**src/rtl/pcoeff_batch_accumulator.sv**
```systemverilog
// pcoeff_batch_accumulator
// Accumulates 2^connectCount per valid bot and counts valid bots for each top.
// A batchEnd slot closes the batch; the finished record lands in a 2-entry
// FIFO drained with a valid/ready handshake. Pipeline:
//   stage 1: register inputs and the decoded addend
//   stage 2: accumulate, or snapshot the closing record and restart
//   buffer : record becomes visible the cycle after stage 2
module pcoeff_batch_accumulator #(
  parameter int SUM_WIDTH   = 48,
  parameter int COUNT_WIDTH = 35
) (
  input  logic                   clk,
  input  logic                   rst,
  input  logic                   resultValid,
  input  logic [5:0]             connectCount,
  input  logic                   batchEnd,
  input  logic                   eccIn,
  output logic                   outValid,
  input  logic                   outReady,
  output logic [SUM_WIDTH-1:0]   outSum,
  output logic [COUNT_WIDTH-1:0] outCount,
  output logic                   outOverflow,
  output logic                   outEcc,
  output logic                   stallInput,
  output logic                   dropError
);

  localparam int unsigned          SW_U = SUM_WIDTH;
  localparam logic [SUM_WIDTH-1:0] ONE  = {{(SUM_WIDTH-1){1'b0}}, 1'b1};

  typedef struct packed {
    logic [SUM_WIDTH-1:0]   sum;
    logic [COUNT_WIDTH-1:0] cnt;
    logic                   ovf;
    logic                   ecc;
  } rec_t;

  // ---------------------------------------------------------------------------
  // Internal reset: asserts immediately with rst, releases two edges later
  // ---------------------------------------------------------------------------
  logic [1:0] r_rst_sync;
  logic       w_rst;

  // reset synchronizer: async assert, clocked release
  always_ff @(posedge clk or posedge rst) begin
    if (rst) r_rst_sync <= 2'b11;
    else     r_rst_sync <= {r_rst_sync[0], 1'b0};
  end

  assign w_rst = r_rst_sync[1];

  // ---------------------------------------------------------------------------
  // Stage 1
  // ---------------------------------------------------------------------------
  logic                 w_in_range;
  logic [SUM_WIDTH-1:0] w_addend;

  // counts at or beyond the accumulator width cannot be represented: they add
  // nothing and flag overflow for the batch instead
  assign w_in_range = ({26'd0, connectCount} < SW_U);
  assign w_addend   = (resultValid && w_in_range) ? (ONE << connectCount) : '0;

  logic                 r_s1_vld, r_s1_end, r_s1_ecc, r_s1_ovf;
  logic [SUM_WIDTH-1:0] r_s1_add;

  // stage-1 capture of the incoming slot
  always_ff @(posedge clk or posedge w_rst) begin
    if (w_rst) begin
      r_s1_vld <= 1'b0;
      r_s1_end <= 1'b0;
      r_s1_ecc <= 1'b0;
      r_s1_ovf <= 1'b0;
      r_s1_add <= '0;
    end else begin
      r_s1_vld <= resultValid;
      r_s1_end <= batchEnd;
      r_s1_ecc <= eccIn;
      r_s1_ovf <= resultValid && !w_in_range;
      r_s1_add <= w_addend;
    end
  end

  // ---------------------------------------------------------------------------
  // Stage 2
  // ---------------------------------------------------------------------------
  logic [SUM_WIDTH-1:0]   r_acc;
  logic [COUNT_WIDTH-1:0] r_cnt;
  logic                   r_ovf, r_ecc;
  logic [SUM_WIDTH:0]     w_sum_x;
  logic [COUNT_WIDTH:0]   w_cnt_x;
  logic                   w_ovf_n, w_ecc_n;
  rec_t                   r_rec;
  logic                   r_rec_vld;

  // the next-state values already include the current slot, so a closing slot
  // contributes to its own record
  assign w_sum_x = {1'b0, r_acc} + {1'b0, r_s1_add};
  assign w_cnt_x = {1'b0, r_cnt} + {{COUNT_WIDTH{1'b0}}, r_s1_vld};
  assign w_ovf_n = r_ovf | w_sum_x[SUM_WIDTH] | w_cnt_x[COUNT_WIDTH] | r_s1_ovf;
  assign w_ecc_n = r_ecc | r_s1_ecc;

  // accumulate, or snapshot the record and restart from zero on batch close
  always_ff @(posedge clk or posedge w_rst) begin
    if (w_rst) begin
      r_acc     <= '0;
      r_cnt     <= '0;
      r_ovf     <= 1'b0;
      r_ecc     <= 1'b0;
      r_rec     <= '0;
      r_rec_vld <= 1'b0;
    end else if (r_s1_end) begin
      r_acc     <= '0;
      r_cnt     <= '0;
      r_ovf     <= 1'b0;
      r_ecc     <= 1'b0;
      r_rec     <= '{sum: w_sum_x[SUM_WIDTH-1:0], cnt: w_cnt_x[COUNT_WIDTH-1:0],
                     ovf: w_ovf_n, ecc: w_ecc_n};
      r_rec_vld <= 1'b1;
    end else begin
      r_acc     <= w_sum_x[SUM_WIDTH-1:0];
      r_cnt     <= w_cnt_x[COUNT_WIDTH-1:0];
      r_ovf     <= w_ovf_n;
      r_ecc     <= w_ecc_n;
      r_rec_vld <= 1'b0;
    end
  end

  // ---------------------------------------------------------------------------
  // 2-entry output FIFO
  // ---------------------------------------------------------------------------
  rec_t       r_mem [2];
  logic       r_wp, r_rp;
  logic [1:0] r_fill;
  logic       r_drop;
  logic       w_pop, w_full, w_wr, w_drop;

  assign w_pop  = (r_fill != 2'd0) && outReady;
  assign w_full = (r_fill == 2'd2);
  // a pop frees the slot in the same edge, so a full buffer still accepts
  assign w_wr   = r_rec_vld && (!w_full || w_pop);
  assign w_drop = r_rec_vld && w_full && !w_pop;

  // FIFO storage, pointers, occupancy and sticky drop flag
  always_ff @(posedge clk or posedge w_rst) begin
    if (w_rst) begin
      for (int i = 0; i < 2; i++) r_mem[i] <= '0;
      r_wp   <= 1'b0;
      r_rp   <= 1'b0;
      r_fill <= 2'd0;
      r_drop <= 1'b0;
    end else begin
      if (w_wr) begin
        r_mem[r_wp] <= r_rec;
        r_wp        <= ~r_wp;
      end
      if (w_pop) r_rp <= ~r_rp;
      case ({w_wr, w_pop})
        2'b10:   r_fill <= r_fill + 2'd1;
        2'b01:   r_fill <= r_fill - 2'd1;
        default: r_fill <= r_fill;
      endcase
      if (w_drop) r_drop <= 1'b1;
    end
  end

  // head entry is only rewritten on the edge that pops it, keeping it stable
  assign outValid    = (r_fill != 2'd0);
  assign outSum      = r_mem[r_rp].sum;
  assign outCount    = r_mem[r_rp].cnt;
  assign outOverflow = r_mem[r_rp].ovf;
  assign outEcc      = r_mem[r_rp].ecc;
  assign dropError   = r_drop;
  assign stallInput  = (r_fill != 2'd0) || r_s1_end || r_rec_vld;

endmodule

```
**config.mk**
```make
export PLATFORM = asap7
export DESIGN_NAME = pcoeff_batch_accumulator
export DESIGN_NICKNAME = d
export VERILOG_FILES = /design/src/rtl/pcoeff_batch_accumulator.sv
export SDC_FILE = /design/constraint.sdc
export NUM_CORES = 1
export LEC_CHECK = 0
export ABC_AREA = 0
export BUFFER_PORTS_ARGS = -buffer_cell BUFx4_ASAP7_75t_R
export CAP_MARGIN = 20
export CORE_UTILIZATION = 60
export CORNER = TC
export CTS_BUF_LIST = BUFx8_ASAP7_75t_R
export DETAILED_ROUTE_END_ITERATION = 7
export HOLD_SLACK_MARGIN = 8.0
export MAX_ROUTING_LAYER = M5
export PLACE_DENSITY = 0.85
export SLEW_MARGIN = 20
export SYNTH_ARGS = -nofsm -noshare
export SYNTH_HDL_FRONTEND = slang
export SYNTH_SLANG_ARGS = --single-unit
```
**constraint.sdc**
```tcl
# times in ps, capacitances in fF
create_clock -name clk -period 1320 [get_ports clk]
set_input_delay 66 -clock clk [delete_from_list [all_inputs] [get_ports clk]]
set_output_delay 66 -clock clk [all_outputs]
set_load 2 [all_outputs]
```
==> flow_summary.ini, run 1 <==
[placed_design]
gp_congestion = 0.651
place_inst = 2642
hpwlAfterDp_mm = 4.02
place_area_um2 = 342
port_buffers = 99

[global_routing]
grt_usage_pct = 14.4
grt_remaining_overflow = 0
grt_pass1_vias = 18300
grt_pass1_wl_mm = 9.12
grt_max_degree = 131

[synthesis]
synth_simple_gate_area_share_pct = 21.1
synth-seq-cells = 400
synth_fa_ha_area_share_pct = 1.65
synthCells = 2066
synthTopCellsByArea = DFFASRHQNx1 (48%), OA21x2 (8.6%), NAND2x1 (7.5%)
yosysWarnings = 1
yosys.area.top_type = DFFASRHQNx1
yosysMostFrequentCell = DFFASRHQNx1
synthFlopType = DFFASRHQNx1
ys_seq_area_share_pct = 48.1
synth_top_area_share_pct = 48.1
async_reset_ff_share_pct = 100
ys_types = 44
synth_area_per_cell_um2 = 0.153
synth_comb_area_leader = simple AND/OR/NAND/NOR gates
synth_area_um2 = 315
synth-xor-area-share_pct = 6.00
synth-compound-area-share_pct = 18.7
yosys-top-cells-count = DFFASRHQNx1 (400), NAND2x1 (269), OA21x2 (265)

[route]
drtIter0Drc = 472
wl_per_cell_um = 2.07
wl_m3_mm = 2.92
antenna_left = 0
vias_per_cell = 7.34
dr.max_layer_used = M5
drc = 0
drt-m2-wl_mm = 1.98
m4_wirelength_um = 623
vias = 20100
dr.pass1.iters = 4
drt-total-wl_mm = 5.66

[power_and_ir_drop]
leakagePower_nw = 256
power_density_mw_per_mm2 = 3140
peakVddDrop_uv = 1220

[cells_and_area]
fin_cells = 2733
fillCellCount = 2404
final_cell_area_um2 = 355
drive_gt1_share_pct = 34.8
antennaDiodeCount = 0
fin_util_pct = 68.4
fin_nets = 2549
syn_to_final_growth_pct = 12.7

[critical_path]
critPathLaunch = r_rp
ff2ff_path_depth = 8
start_kind = flip-flop
crit_fanout = 118
cp-end-kind = primary output
cp.arrival_ps = 480
r2r_start = r_cnt[0]
worst-setup-path-type = flip-flop to primary output
cp_data_required_time_ps = 1254
r2r_setup_slack_ps = 838
crit_path_end = outSum[7]
r2r-end = r_rec[36]

[sta]
skew_ps = 7.15
max-slew-margin-rel_pct = 4.07
grt_setup_unrepaired = no
maxSlewViolCount = 0
tns_ps = 0
period_share_pct = 41.4
finalHoldViolCount = 0
setup_viol = 0
fin_crit_ps = 546
tightest_slew_ps = 307
fmax_mhz = 1830

[clock_tree]
htreeDepth = 2
cts_made_buffers = 46
clock_sinks = 400
cts_setup_buffers = 0
cts_tree = done
clockRootBuffer = BUFx8
cts-resized-gates = 0
cts.path.max_buffers = 3
clk_pin_slew_worst_paths_ps = 15
insertion_delay_ps = 89

[floorplanning]
io_pins = 100
die_area_um2 = 621
die_y_um = 24.9
coreArea_um2 = 519
initial_core_util_pct = 60.7
rows = 84
dieWidth_um = 24.9

[outcome]
outcome = finished, final reports clean

[min_path]
hold_path_class = input port to flip-flop

[job]
maxCapViolations = 0
==> power breakdown <==
| part | switching, mW | total, mW | internal [mW] |
|---|---|---|---|
| clock | 0.123 | 0.274 | 0.151 |
| combinational | 0.200 | 0.421 | 0.220 |
| sequential | 0.0482 | 0.421 | 0.373 |
==> placed cells by master, fill, tap and decap left out, types with 3 or more instances in the layout <==
cell type / n
INVx1: 159
OAI21x1: 46
XOR2x2: 57
NAND3x1: 4
OR4x1: 17
MAJx2: 38
AOI21x1: 82
BUFx2: 10
BUFx8: 58
AO31x2: 3
BUFx4: 99
AND2x2: 165
OA211x2: 16
XNOR2x2: 60
NOR3x1: 5
OA221x2: 5
AO211x2: 5
AND5x1: 4
OA31x2: 6
AO22x1: 4
BUFx3: 8
OR2x2: 60
AND4x1: 52
AO21x1: 42
OR5x1: 6
OR3x1: 41
OAI22x1: 4
TIEHIx1: 400
AO221x1: 15
OA21x2: 265
BUFx6f: 5
AOI221x1: 4
AND3x1: 65
NOR2x1: 47
OA22x2: 15
INVx2: 4
DFFASRHQNx1: 400
NAND2x1: 269
==> worst min path at each step <==
| stage | start | to | cells past startpoint |
|---|---|---|---|
| final | connectCount[2] | r_s1_add[12] | 2 |
| after global placement | r_rst_sync[0] | r_rst_sync[1] | 1 |
| after floorplan | r_rst_sync[0] | r_rst_sync[1] | 1 |
| after global routing | connectCount[2] | r_s1_add[28] | 2 |
| after CTS | resultValid | r_s1_vld | 2 |
| after detailed placement | r_rst_sync[0] | r_rst_sync[1] | 1 |
==> critical path: stages (launching register included) <==
cell	delay [ps]
DFFASRHQNx1	55
BUFx3	50
BUFx10	70
NAND2x1	53
OA21x2	31
BUFx4	28
==> through the flow <==
stage	total power [mW]	setup slack, ps	hold slack (ps)
5_1_grt	1.16	775	8.98
6_report	1.12	774	14.6
3_5_place_dp	0.846	846	48.2
2_1_floorplan	0.725	155	46.6
4_1_cts	1.12	826	8.99
3_3_place_gp	0.838	852	47.5
==> what timing repair did <==
| action | 4_1_cts | 5_1_grt |
|---|---|---|
| hold buffers | 9 | 1 |
| setup endpoints to repair | 0 | 0 |
| endpoints found under the hold margin | 6 | 1 |
==> layer usage <==
metal | up-vias | track usage (%)
M7 | - | -
M6 | 0 | -
M5 | 0 | 2.17
M4 | 148 | 2.01
M3 | 1191 | 23.3
M2 | 11300 | 26.7
M1 | 7458 | -
==> final cells by class <==
class                   instances  area, µm²  share of cell area [%]
clock inverters                19       1.04                   0.291
clock buffers                  58       10.1                    2.86
multi-input cells            1412        150                    42.1
repair buffers                127       14.0                    3.93
flip-flops and latches        400        152                    42.7
well taps                     168       4.90                    1.38
inverters                     148       6.50                    1.83
tie cells                     401       17.5                    4.94
==> cell families after synthesis <==
group,after synthesis
flops,400
buf+inv,252
xor+xnor,118
simple gates,737
other cells,2
compound gates,518
fa+ha+maj,39
==> state kept, by name, indices dropped and copies added, names as in the netlist, 2 cells and up <==
name        count
r_rec          85
r_rst_sync      2
r_fill          2
r_acc          48
r_cnt          35
r_mem         170
r_s1_add       48
Note: power is estimated with default switching activity, not from simulation.
==> run 2, diff against run 1 <==
--- a/config.mk
+++ b/config.mk
@@ -5,7 +5,7 @@
 export SDC_FILE = /design/constraint.sdc
 export NUM_CORES = 1
 export LEC_CHECK = 0
-export ABC_AREA = 0
+export ABC_AREA = 1
 export BUFFER_PORTS_ARGS = -buffer_cell BUFx4_ASAP7_75t_R
 export CAP_MARGIN = 20
 export CORE_UTILIZATION = 60
==> constraint.sdc (replaced) <==
# times in ps, capacitances in fF
create_clock -name clk -period 510 [get_ports clk]
set_input_delay 25.5 -clock clk [delete_from_list [all_inputs] [get_ports clk]]
set_output_delay 25.5 -clock clk [all_outputs]
set_load 2 [all_outputs]
==> run 2 against run 1 <==
  * Critical path depth fell by 1
  * Utilization increased by 0.86 points
  * Setup slack got worse by 680 ps
  * Combinational power is 69% higher
  * Cell count increased by 12%
  * Flip-flop and latch count did not move
  * Non-clock buffer count is 39 higher
  * Synthesized cell count rose by 14%
  * Hold slack worse by 2.5 ps
==> flow_summary.ini, run 2 <==
[outcome]
outcome = finished, final reports clean

[critical_path]
critPathMaxStageDelay_ps = 77
worst-path-buf-inv = 2
crit_family = flip-flops
cp-end-kind = primary output
ff2ff_path_depth = 6
r2r-end = r_mem[41]
cp.arrival_ps = 394
r2r_start = r_fill[0]
cp_data_required_time_ps = 485
start_kind = flip-flop
worst-setup-path-type = flip-flop to primary output
slowest_stage = DFFASRHQNx1
r2r_setup_slack_ps = 139
crit_chain = BUFx10, NOR2x1, AO21x1, BUFx4
crit_fanout = 86

[global_routing]
grt_pass1_vias = 19700
grt_remaining_overflow = 0
grt_usage_pct = 15.1
grt_max_degree = 131
grt_pass1_wl_mm = 9.87

[route]
vias = 21300
drtIter0Drc = 555
m4_wirelength_um = 671
drt-total-wl_mm = 6.14
drt-m2-wl_mm = 2.12
drc = 0
wl_m3_mm = 3.20
vias_per_cell = 6.95
dr.pass1.iters = 4
antenna_left = 0
wl_per_cell_um = 2.00

[cells_and_area]
syn_to_final_growth_pct = 13.4
drive_gt1_share_pct = 16.7
antennaDiodeCount = 0
fin_util_pct = 69.3
top_register = r_mem
final_cell_area_um2 = 369
fin_nets = 2878
final_common_cell = NOR2x1
final_cell_mix = NOR2x1 (521), DFFASRHQNx1 (400), TIEHIx1 (400)
top_regs = r_mem (170), r_rec (85)
largest_register_ff_count = 170

[clock_tree]
htreeDepth = 2
clock_sinks = 400
clk_pin_slew_worst_paths_ps = 16
cts.path.max_buffers = 3
clockRootBuffer = BUFx8
cts_made_buffers = 46
cts_tree = done
insertion_delay_ps = 89

[synthesis]
synth_area_um2 = 326
yosysWarnings = 1
yosys.area.top_type = DFFASRHQNx1
synthTopCellsByArea = DFFASRHQNx1 (47%), NOR2x1 (14%), AO21x1 (9.4%)
yosys-top-cells-count = NOR2x1 (521), DFFASRHQNx1 (400), AO21x1 (349)
async_reset_ff_share_pct = 100
synth_top_area_share_pct = 46.6
synth-seq-cells = 400
synth_area_per_cell_um2 = 0.138
synthFlopType = DFFASRHQNx1
synthCells = 2352
ys_types = 41
ys_seq_area_share_pct = 46.6
yosysMostFrequentCell = NOR2x1

[sta]
period_share_pct = 82.3
setup_viol = 0
maxSlewViolCount = 0
skew_ps = 6.45
max-slew-margin-rel_pct = 18.5
finalHoldViolCount = 0
whs_ps = 12.1
fin_crit_ps = 420
grt_setup_unrepaired = no
tightest_slew_ps = 261
fmax_mhz = 2380

[power_and_ir_drop]
p_sw_uw = 823
internal-power_mw = 1.49
power_density_mw_per_mm2 = 6250
peakVddDrop_uv = 4100
p_comb_share_pct = 30.9
share_seq_of_total_power_pct = 36.1
power_mw = 2.31
leakagePower_nw = 268
switching_share_pct = 35.7
pwr-share-clk_pct = 33.0

[floorplanning]
dieWidth_um = 25.3
die_area_um2 = 640
rows = 85
initial_core_util_pct = 61.1
coreArea_um2 = 533
io_pins = 100
die_y_um = 25.3

[min_path]
holdPathEnd = r_s1_add[1]
hold_depth = 4
hold_path_class = input port to flip-flop
hold_start = connectCount[0]

[job]
maxCapViolations = 0

[placed_design]
hpwlAfterDp_mm = 4.51
place_area_um2 = 354
gp_congestion = 0.722
port_buffers = 99
[run 2: cell count changes in the layout (fill, tap and decap cells not counted), moves of 38 or more]
cell / change
OA21x2: -246
AND3x1: -50
AO21x1: +307
MAJx2: -38
AND4x1: -52
NOR2x1: +474
AND2x2: -83
INVx1: +167
OR2x2: -56
NAND2x1: -136
[run 2: cell type report]
type / count / area, µm²
Clock buffer: 65 / 11.4
Clock inverter: 15 / 0.860
Fill cell: 2542 / 164
Inverter: 322 / 14.2
Multi-Input combinational cell: 1528 / 152
Sequential cell: 400 / 152
Tap cell: 170 / 4.96
Tie cell: 401 / 17.5
Timing Repair Buffer: 166 / 16.4
[run 2: timing repair]
action | in CTS | in global routing
setup buffers | 0 | 0
endpoints found under the hold margin | 55 | 1
hold buffers | 36 | 1
gates resized for setup | 0 | 0
[run 2: worst max-delay path by stage]
stage	slack [ps]	endpoint	cells after the start	start
global route	112	outSum[33]	4	r_rp
floorplan	-655	dropError	0	r_rst_sync[1]
detailed placement	145	r_rec[67]	10	r_acc[1]
finish	90	outSum[16]	4	r_rp
CTS	128	outSum[33]	4	r_rp
global placement	149	r_rec[67]	10	r_acc[1]
[run 2: worst reg2reg max path: cells and delay by family (launching register included)]
family                 cells  stage delay [ps]
AO/OA/AOI/OAI              1               27
flip-flops                 1               68
buffers and inverters      2               82
AND/OR/NAND/NOR            3              185
[run 2: cell families after synthesis]
logic type / Yosys count / share of synthesized area, %
and+or+nand+nor: 842 / 23.7
AOI/OAI and AO/OA: 565 / 17.1
buffers and inverters: 422 / 6.61
DFF: 400 / 46.6
xor gates and xnor gates: 120 / 5.93
other: 2 / 0.0269
adders and majority gates: 1 / 0.0627
[run 2: power groups by stage]
stage                     Clock (mW)  Combinational, mW  Sequential, mW
final                          0.763              0.712           0.834
after global placement             0              0.697           0.844
after floorplan                    0              0.547           0.853
after global routing           0.799              0.748           0.839
after CTS                      0.768              0.712           0.834
after detailed placement           0              0.705           0.847
[run 2: metrics by stage]
step                setup slack [ps]  TNS [ps]  cells
floorplan                       -655   -260886   2751
global placement                 149         0   2950
detailed placement               145         0   2950
CTS                              128         0   3066
global route                     112         0   3067
finish                          90.1         0   3067
[run 2: routing by layer]
| metal | global-route usage (%) | vias to the layer above | part of all wire (%) |
|---|---|---|---|
| M5 | 1.96 | 0 | 2.4 |
| M7 | - | - | 0 |
| M3 | 24.9 | 1319 | 52 |
| M6 | - | 0 | 0 |
| M2 | 27.4 | 11800 | 34 |
| M4 | 2.21 | 147 | 11 |
| M1 | - | 8026 | - |
